File: config.mk
export PLATFORM = ihp-sg13g2
export DESIGN_NAME = bank_tally_scanner
export DESIGN_NICKNAME = d
export VERILOG_FILES = /design/src/rtl/bank_tally_scanner.sv
export SDC_FILE = /design/constraint.sdc
export NUM_CORES = 1
export LEC_CHECK = 0
export ABC_AREA = 1
export CORE_UTILIZATION = 62
export CTS_BUF_LIST = sg13g2_buf_8
export CTS_CLUSTER_DIAMETER = 100
export CTS_CLUSTER_SIZE = 8
export DETAILED_ROUTE_END_ITERATION = 8
export DONT_BUFFER_PORTS = 1
export PLACE_DENSITY = 0.83
export SETUP_SLACK_MARGIN = 0.15
export SLEW_MARGIN = 15
export SYNTH_ARGS = -nofsm -noshare
export SYNTH_HDL_FRONTEND = slang
export SYNTH_SLANG_ARGS = --single-unit
File: constraint.sdc
create_clock -name clk -period 3 [get_ports clk]
set_input_delay 0.45 -clock clk [delete_from_list [all_inputs] [get_ports clk]]
set_output_delay 0.45 -clock clk [all_outputs]
set_load 0.1 [all_outputs]
File: src/rtl/bank_tally_scanner.sv
// Sweeps the counter bank read port and reduces it to max/argmax/sum/non-zero count.
// Ports: clk, rst, start in; datInR in (bank read data); addrR, busy, done, maxVal, maxAddr, sumVal, nzCount out.
module bank_tally_scanner #(
  parameter int BIT_ADDR = 4,
  parameter int BIT_DATO = 3
) (
  input  logic                         clk,
  input  logic                         rst,
  input  logic                         start,
  input  logic [BIT_DATO-1:0]          datInR,
  output logic [BIT_ADDR-1:0]          addrR,
  output logic                         busy,
  output logic                         done,
  output logic [BIT_DATO-1:0]          maxVal,
  output logic [BIT_ADDR-1:0]          maxAddr,
  output logic [BIT_DATO+BIT_ADDR-1:0] sumVal,
  output logic [BIT_ADDR:0]            nzCount
);

  localparam int SW = BIT_DATO + BIT_ADDR;
  localparam logic [BIT_ADDR-1:0] LAST = '1;

  typedef enum logic [1:0] {
    S_IDLE,
    S_SCAN,
    S_DONE
  } state_t;

  state_t state_q, state_d;

  logic [BIT_ADDR-1:0] idx_q, idx_d;

  logic [BIT_DATO-1:0] accMax_q, accMax_d;
  logic [BIT_ADDR-1:0] accAddr_q, accAddr_d;
  logic [SW-1:0]       accSum_q, accSum_d;
  logic [BIT_ADDR:0]   accNz_q, accNz_d;

  logic [BIT_DATO-1:0] maxVal_q, maxVal_d;
  logic [BIT_ADDR-1:0] maxAddr_q, maxAddr_d;
  logic [SW-1:0]       sumVal_q, sumVal_d;
  logic [BIT_ADDR:0]   nzCount_q, nzCount_d;
  logic                done_q, done_d;

  always_ff @(posedge clk or posedge rst) begin
    if (rst) begin
      state_q   <= S_IDLE;
      idx_q     <= '0;
      accMax_q  <= '0;
      accAddr_q <= '0;
      accSum_q  <= '0;
      accNz_q   <= '0;
      maxVal_q  <= '0;
      maxAddr_q <= '0;
      sumVal_q  <= '0;
      nzCount_q <= '0;
      done_q    <= 1'b0;
    end else begin
      state_q   <= state_d;
      idx_q     <= idx_d;
      accMax_q  <= accMax_d;
      accAddr_q <= accAddr_d;
      accSum_q  <= accSum_d;
      accNz_q   <= accNz_d;
      maxVal_q  <= maxVal_d;
      maxAddr_q <= maxAddr_d;
      sumVal_q  <= sumVal_d;
      nzCount_q <= nzCount_d;
      done_q    <= done_d;
    end
  end

  always_comb begin
    state_d   = state_q;
    idx_d     = idx_q;
    accMax_d  = accMax_q;
    accAddr_d = accAddr_q;
    accSum_d  = accSum_q;
    accNz_d   = accNz_q;
    maxVal_d  = maxVal_q;
    maxAddr_d = maxAddr_q;
    sumVal_d  = sumVal_q;
    nzCount_d = nzCount_q;
    done_d    = 1'b0;
    unique case (state_q)
      S_IDLE: begin
        idx_d = '0;
        if (start) begin
          state_d   = S_SCAN;
          accMax_d  = '0;
          accAddr_d = '0;
          accSum_d  = '0;
          accNz_d   = '0;
        end
      end
      S_SCAN: begin
        // strict compare keeps the lowest address on ties
        if (datInR > accMax_q) begin
          accMax_d  = datInR;
          accAddr_d = idx_q;
        end
        accSum_d = accSum_q + SW'(datInR);
        accNz_d  = accNz_q + {{BIT_ADDR{1'b0}}, |datInR};
        // natural wrap returns the read address to 0 for DONE
        idx_d    = idx_q + 1'b1;
        if (idx_q == LAST) begin
          state_d = S_DONE;
        end
      end
      S_DONE: begin
        maxVal_d  = accMax_q;
        maxAddr_d = accAddr_q;
        sumVal_d  = accSum_q;
        nzCount_d = accNz_q;
        done_d    = 1'b1;
        state_d   = S_IDLE;
      end
      default: begin
        state_d = S_IDLE;
        idx_d   = '0;
      end
    endcase
  end

  assign addrR   = idx_q;
  assign busy    = (state_q != S_IDLE);
  assign done    = done_q;
  assign maxVal  = maxVal_q;
  assign maxAddr = maxAddr_q;
  assign sumVal  = sumVal_q;
  assign nzCount = nzCount_q;

endmodule

==> results of run 1 <==
==> registers in the layout, summed over array words and instances, names as in the netlist, 2 cells and up <==
signal and flops:
nzCount 5, sumVal 7, maxAddr 4, maxVal 3, accAddr_q 4, accNz_q 5
state_q 2, accSum_q 7, accMax_q 3, addrR 4
==> layer usage <==
layer	vias up	part of all wire	global-route usage
Metal5	-	0	0
Metal4	0	0.024	0
Metal3	28	0.42	0.0968
Metal2	634	0.56	0.180
Metal1	743	-	-
==> worst register-to-register path, delay by kind of cell, from the launching register on <==
family                 cells  stage delay, ns
AND/OR/NAND/NOR            2            0.35
flip-flops                 1            0.20
buffers and inverters      4            0.69
AO/OA/AOI/OAI              1            0.08
==> metrics by stage <==
stage / cell area (sq um) / total power, mW
floorplan: 3550 / 2.11
finish: 3840 / 2.59
global placement: 3610 / 2.22
CTS: 3840 / 2.61
global route: 3840 / 2.71
detailed placement: 3610 / 2.24
==> cell families (layout without fill, tap and decap cells) <==
family | after synthesis | in the layout | share of synthesized area
AOI/OAI and AO/OA | 45 | 45 | 0.120
xor gates and xnor gates | 1 | 1 | 0.00409
buffers and inverters | 33 | 54 | 0.0577
DFF | 45 | 45 | 0.621
muxes | 7 | 7 | 0.0358
and+or+nand+nor | 71 | 71 | 0.162
==> final cells by class <==
| cell class | count | area share |
|---|---|---|
| Clock buffer | 9 | 0.0553 |
| Timing Repair Buffer | 13 | 0.0246 |
| Clock inverter | 3 | 0.00425 |
| Multi-Input combinational cell | 124 | 0.297 |
| Inverter | 29 | 0.0449 |
| Sequential cell | 45 | 0.574 |
==> power by group <==
part | switching (mW) | internal (mW)
Sequential | 0.634 | 1.19
Combinational | 0.250 | 0.153
Clock | 0.138 | 0.223
==> cell usage after synthesis, drive strengths merged <==
cell	n
a21oi	23
a221oi	1
a22oi	3
and3	1
buf	4
dfrbpq	45
inv	29
mux2	7
nand2	35
nand3	6
nand4	2
nor2	21
nor2b	2
nor3	4
o21ai	18
xor2	1
==> worst paths after layout <==
path | start | endpoint | slack, ns | cells past startpoint
max | state_q[1] | sumVal[1] | 1.54 | 7
min | accAddr_q[2] | accAddr_q[2] | 0.29 | 2
max reg2reg | state_q[1] | sumVal[1] | 1.54 | 7
min reg2reg | accAddr_q[2] | accAddr_q[2] | 0.29 | 2
max in group asynchronous | rst | sumVal[4] | 1.77 | 4
min in group asynchronous | rst | accNz_q[3] | 0.50 | 1
==> cell usage in the layout (no fill, tap or decap), drive strengths merged <==
| cell | instances |
|---|---|
| nand4 | 2 |
| nor2b | 2 |
| mux2 | 7 |
| inv | 32 |
| a21oi | 23 |
| nor2 | 21 |
| a22oi | 3 |
| a221oi | 1 |
| and3 | 1 |
| o21ai | 18 |
| nor3 | 4 |
| xor2 | 1 |
| buf | 22 |
| nand2 | 35 |
| dfrbpq | 45 |
| nand3 | 6 |
==> results by group, run 1 <==
Run status
  – Status: completed

Worst setup path
  – CP max stage cell: nor2_1
  – WS Path Type: reg -> reg
  – CP bufs+invs: 4
  – CP arrival: 1.50 ns
  – Worst-path fanout max: 8
  – Worst Path Required: 3.04 ns
  – Largest stage delay, worst path: around 0.29 ns
  – CP startpoint kind: register
  – CP delay by family, top: buffers and inverters
  – Crit path cell chain: inv_1 -> nor2_1 -> buf_1 -> buf_1 -> buf_1 -> nor2_1 -> a21oi_1
  – CP dominant cell by count: buf_1
  – Worst setup EP type: register

Power
  – VDD IR max: around 0.0034 V
  – Power per cell area: between 600 and 700 nW/um^2
  – Static Leakage: between 100 and 150 nW

Placement
  – Setup WS pre-CTS: about 1.5 ns
  – Port-buffer cells: 0
  – RD Place Congestion: ~0.47
  – Placed instance count: approximately 210
  – HPWL reported at the end of detailed placement: roughly 4300 um

Drt
  – DRT iter0 DRCs: 105
  – Post-route ant nets: 0
  – WL Metal4: approximately 130 um
  – Routed length on Metal2: approximately 3000 um
  – Metal3 WL: approximately 2300 um
  – Final WL: about 5400 um
  – Vias per Instance: 6.30
  – Vias: between 1000 and 1500
  – Average wire per standard cell: between 20 and 25 um
  – DRT Pass-1 Iters: 4
  – DRC Markers: 0

STA
  – Max Clock Skew: 0.000989 ns
  – Min Tclk post-route: between 1 and 1.5 ns
  – Fin Setup TNS: 0 ns
  – Final Hold Viols: 0
  – Rel. slew slack: 0.767
  – Period Utilization, post-route: 0.485
  – RSZ-0062 raised after global routing: no
  – Final max-slew violation count: 0
  – Worst Tran Pin Value: slightly below 0.6 ns
  – Max-fanout violation count: 0
  – Fmax: roughly 690 MHz
  – Count of final setup violators: 0
  – Hold Slack: a little under 0.3 ns
  – Final setup margin: roughly 1.5 ns

Final layout
  – Post-route insts no fill: approximately 220
  – Register area: roughly 2200 sq um
  – Final Util: 0.710
  – Syn-to-layout area delta: 8.18%
  – Area occupied by multi-input gates: 1140 sq um
  – Antenna fix cells: 0
  – Filler instances: approximately 240
  – Nets@finish: approximately 230
  – Layout cell share with drive strength beyond 1: 0.0897

Run
  – Max Cap Violations: 0

Clock tree
  – Cts repair resizes: 0
  – CTS HTree Levels: 3
  – Root Buffer: buf_8
  – Clock transition at path regs: 0.03 ns
  – CTS buffer count: 9
  – Worst-Skew Late Latency: between 0.15 and 0.2 ns
  – CTS tree: built
  – Clock sink count: between 40 and 50
  – Clock Tree Buf Depth: 2
  – Setup bufs post-CTS: 0
  – Hold_buf cts: 0

Global routing
  – Largest net degree at the start of global routing: 9
  – Grt ovf: 0
  – Vias in the first global route: roughly 1400
  – All-layer global routing usage: 0.0665
  – First-pass GRT wire length: approximately 9000 um
  – Initial antenna violation count: 0

Worst hold path
  – Min-Delay Path Class: reg -> reg

Synthesis
  – Syn. warnings: 1
  – Synth Cell Area: ~3600 sq um
  – Yosys reg bits: 45
  – Area share of the largest cell type after synthesis: 0.621
  – Post-synth top area cell: dfrbpq_1
  – Syn avg cell area: between 15 and 20 sq um
  – Register area share after synthesis: 0.621
  – Syn Inst Count: 202
  – Post-Syn Nets: between 200 and 250
  – Synth area leaders: dfrbpq_1 (62%), nand2_1 (6.3%), a21oi_1 (5.6%), o21ai_1 (4.6%), nor2_1 (4.1%)
  – Synth cell types: 23

Floorplan
  – IO Count: 31
  – N_taps: 0
  – Die span in y: ~110 um
  – Initial core utilization: 0.656
  – Die Width: ~110 um
  – Rows: 19
  – Core Box Area: 5410 sq um
  – DIE AREA: ~12000 sq um
No activity file was read; power rests on OpenSTA's default activity.
==> run 2: changes to the inputs <==
clock period = 1.45 ns   (was 3 ns; I/O delays follow)
==> run 2 against run 1 <==
Effect of this change: clock power grew 110%; count of clock-buffer cells in the layout unchanged; flip-flop and latch count unchanged; register-to-register slack worse by 1.2 ns; critical endpoint is now accNz_q[1].
==> results by group, run 2 (synthesis results as in run 1) <==
Floorplan
  – Rows: 19 (unchanged)
  – Core Box Area: 5410 sq um (unchanged)
  – Die span in y: 111 um (unchanged)
  – Initial core utilization: 0.656 (unchanged)
  – IO Count: 31 (unchanged)
  – Die Width: 111 um (unchanged)
  – DIE AREA: 12200 sq um (unchanged)
  – N_taps: 0 (unchanged)

Worst setup path
  – Worst-path fanout max: 5 (-3)
  – Worst Path Required: 1.50 ns (-1.54 ns)
  – WS Path Type: reg -> reg
  – Worst setup EP type: register
  – CP arrival: 1.18 ns (-0.32 ns)
  – CP startpoint kind: register

Global routing
  – Largest net degree at the start of global routing: 9 (unchanged)
  – Initial antenna violation count: 0 (unchanged)
  – Vias in the first global route: 1511 (+4.7%)
  – First-pass GRT wire length: 9730 um (+8.0%)
  – All-layer global routing usage: 0.0735 (+0.00692)
  – Grt ovf: 0 (unchanged)

STA
  – Count of final setup violators: 0 (unchanged)
  – Period Utilization, post-route: 0.784 (+0.299)
  – Fmax: 879 MHz (+28%)
  – Final Hold Viols: 0 (unchanged)
  – Max-fanout violation count: 0 (unchanged)
  – Final max-slew violation count: 0 (unchanged)
  – Max Clock Skew: 0.00298 ns (+0.00199 ns)
  – Worst Tran Pin Value: 0.443 ns (-0.141 ns)
  – Min Tclk post-route: 1.14 ns (-0.319 ns)
  – RSZ-0062 raised after global routing: no
  – Final setup margin: 0.313 ns (-1.23 ns)
  – Fin Setup TNS: 0 ns (unchanged)
  – Rel. slew slack: 0.823 (+0.0562)

Drt
  – DRC Markers: 0 (unchanged)
  – Metal3 WL: 2370 um (+4.9%)
  – Vias: 1528 (+8.8%)
  – WL Metal4: 153 um (+18%)
  – Routed length on Metal2: 3430 um (+14%)
  – DRT Pass-1 Iters: 4 (unchanged)
  – Vias per Instance: 6.21 (-1.4%)
  – Average wire per standard cell: 24.2 um (about the same)
  – Final WL: 5960 um (+10%)
  – Post-route ant nets: 0 (unchanged)
  – DRT iter0 DRCs: 169 (+61%)

Clock tree
  – CTS tree: built
  – Worst-Skew Late Latency: 0.17 ns (about the same)
  – Root Buffer: buf_8
  – Hold_buf cts: 0 (unchanged)
  – Cts repair resizes: 0 (unchanged)
  – CTS buffer count: 9 (unchanged)
  – Setup bufs post-CTS: 0 (unchanged)
  – Clock Tree Buf Depth: 2 (unchanged)
  – Clock sink count: 45 (unchanged)
  – Clock transition at path regs: 0.03 ns (about the same)
  – CTS HTree Levels: 3 (unchanged)

Power
  – Internal Pwr Total: 3.31 mW (+110%)
  – NetSw: 2.18 mW (+110%)
  – Sw Share: 0.397 (+0.00218)
  – Static Leakage: 115 nW (-6.9%)
  – Clock share of power: 0.139 (about the same)
  – Power Total: 5.50 mW (+110%)
  – VDD IR max: 0.00683 V (+100%)
  – Logic pwr share: 0.340 (+0.184)
  – Flop pwr share: 0.521 (-0.184)
  – Power per cell area: 1370 nW/um^2 (+100%)

Worst hold path
  – Min-Delay Path Class: in -> reg

Run
  – Max Cap Violations: 0 (unchanged)

Placement
  – Setup WS pre-CTS: 0.353 ns (-1.18 ns)
  – RD Place Congestion: 0.487 (+4.0%)
  – HPWL reported at the end of detailed placement: 4540 um (+6.0%)
  – Port-buffer cells: 0 (unchanged)

Final layout
  – Filler instances: 225 (-6.6%)
  – Nets@finish: 251 (+10%)
  – Leading cell type in the layout, fill and taps excluded: dfrbpq_1
  – Syn-to-layout area delta: 12.9%
  – Antenna fix cells: 0 (unchanged)
  – Layout cell share with drive strength beyond 1: 0.0854 (-0.00432)
  – Most frequent cells in the layout: dfrbpq_1 (45), buf_1 (35), nand2_1 (31)

Run status
  – Status: completed
==> run 2: worst max-delay path: stages, from the launching register on <==
cell and delay (ns):
dfrbpq_1 0.21, o21ai_1 0.29, nor2_1 0.14, inv_2 0.07, buf_1 0.13, o21ai_1 0.10
a21oi_1 0.08
==> run 2: routing by layer <==
metal / up-vias / global-route usage / share of wire
Metal5: - / 0 / 0
Metal3: 38 / 0.102 / 0.40
Metal1: 783 / - / -
Metal2: 707 / 0.205 / 0.58
Metal4: 0 / 0 / 0.026
==> run 2: worst paths after layout <==
kind / from / to / slack, ns / cells after the start
setup / recovery: state_q[0] / accNz_q[1] / 0.31 / 6
hold / removal: datInR[1] / accMax_q[1] / 0.16 / 2
setup reg to reg: state_q[0] / accNz_q[1] / 0.31 / 6
hold reg to reg: accMax_q[1] / accMax_q[1] / 0.29 / 2
max in group asynchronous: rst / nzCount[0] / 0.86 / 2
min in group asynchronous: rst / addrR[0] / 0.32 / 1
==> run 2: metrics by stage <==
stage / util / area, sq um / hold slack [ns] / std cells
3_3_place_gp: 0.699 / 3780 / 0.279 / 234
5_1_grt: 0.741 / 4010 / 0.164 / 246
4_1_cts: 0.741 / 4010 / 0.154 / 246
6_report: 0.741 / 4010 / 0.155 / 246
2_1_floorplan: - / 3550 / 0.268 / 202
3_5_place_dp: 0.699 / 3780 / 0.285 / 234
==> run 2: layout make-up <==
cell class | count | area, sq um | share of cell area
Multi-Input combinational cell | 124 | 1140 | 0.285
Timing Repair Buffer | 36 | 263 | 0.0656
Sequential cell | 45 | 2200 | 0.550
Clock inverter | 3 | 16.3 | 0.00407
Inverter | 29 | 172 | 0.0430
Clock buffer | 9 | 212 | 0.0529
==> run 2: power groups by stage <==
stage	registers [mW]	clock network [mW]	logic, mW
5_1_grt	2.91	0.830	2.01
2_1_floorplan	3.70	0	0.661
3_3_place_gp	2.86	0	1.83
6_report	2.86	0.763	1.87
3_5_place_dp	2.88	0	1.86
4_1_cts	2.87	0.775	1.88
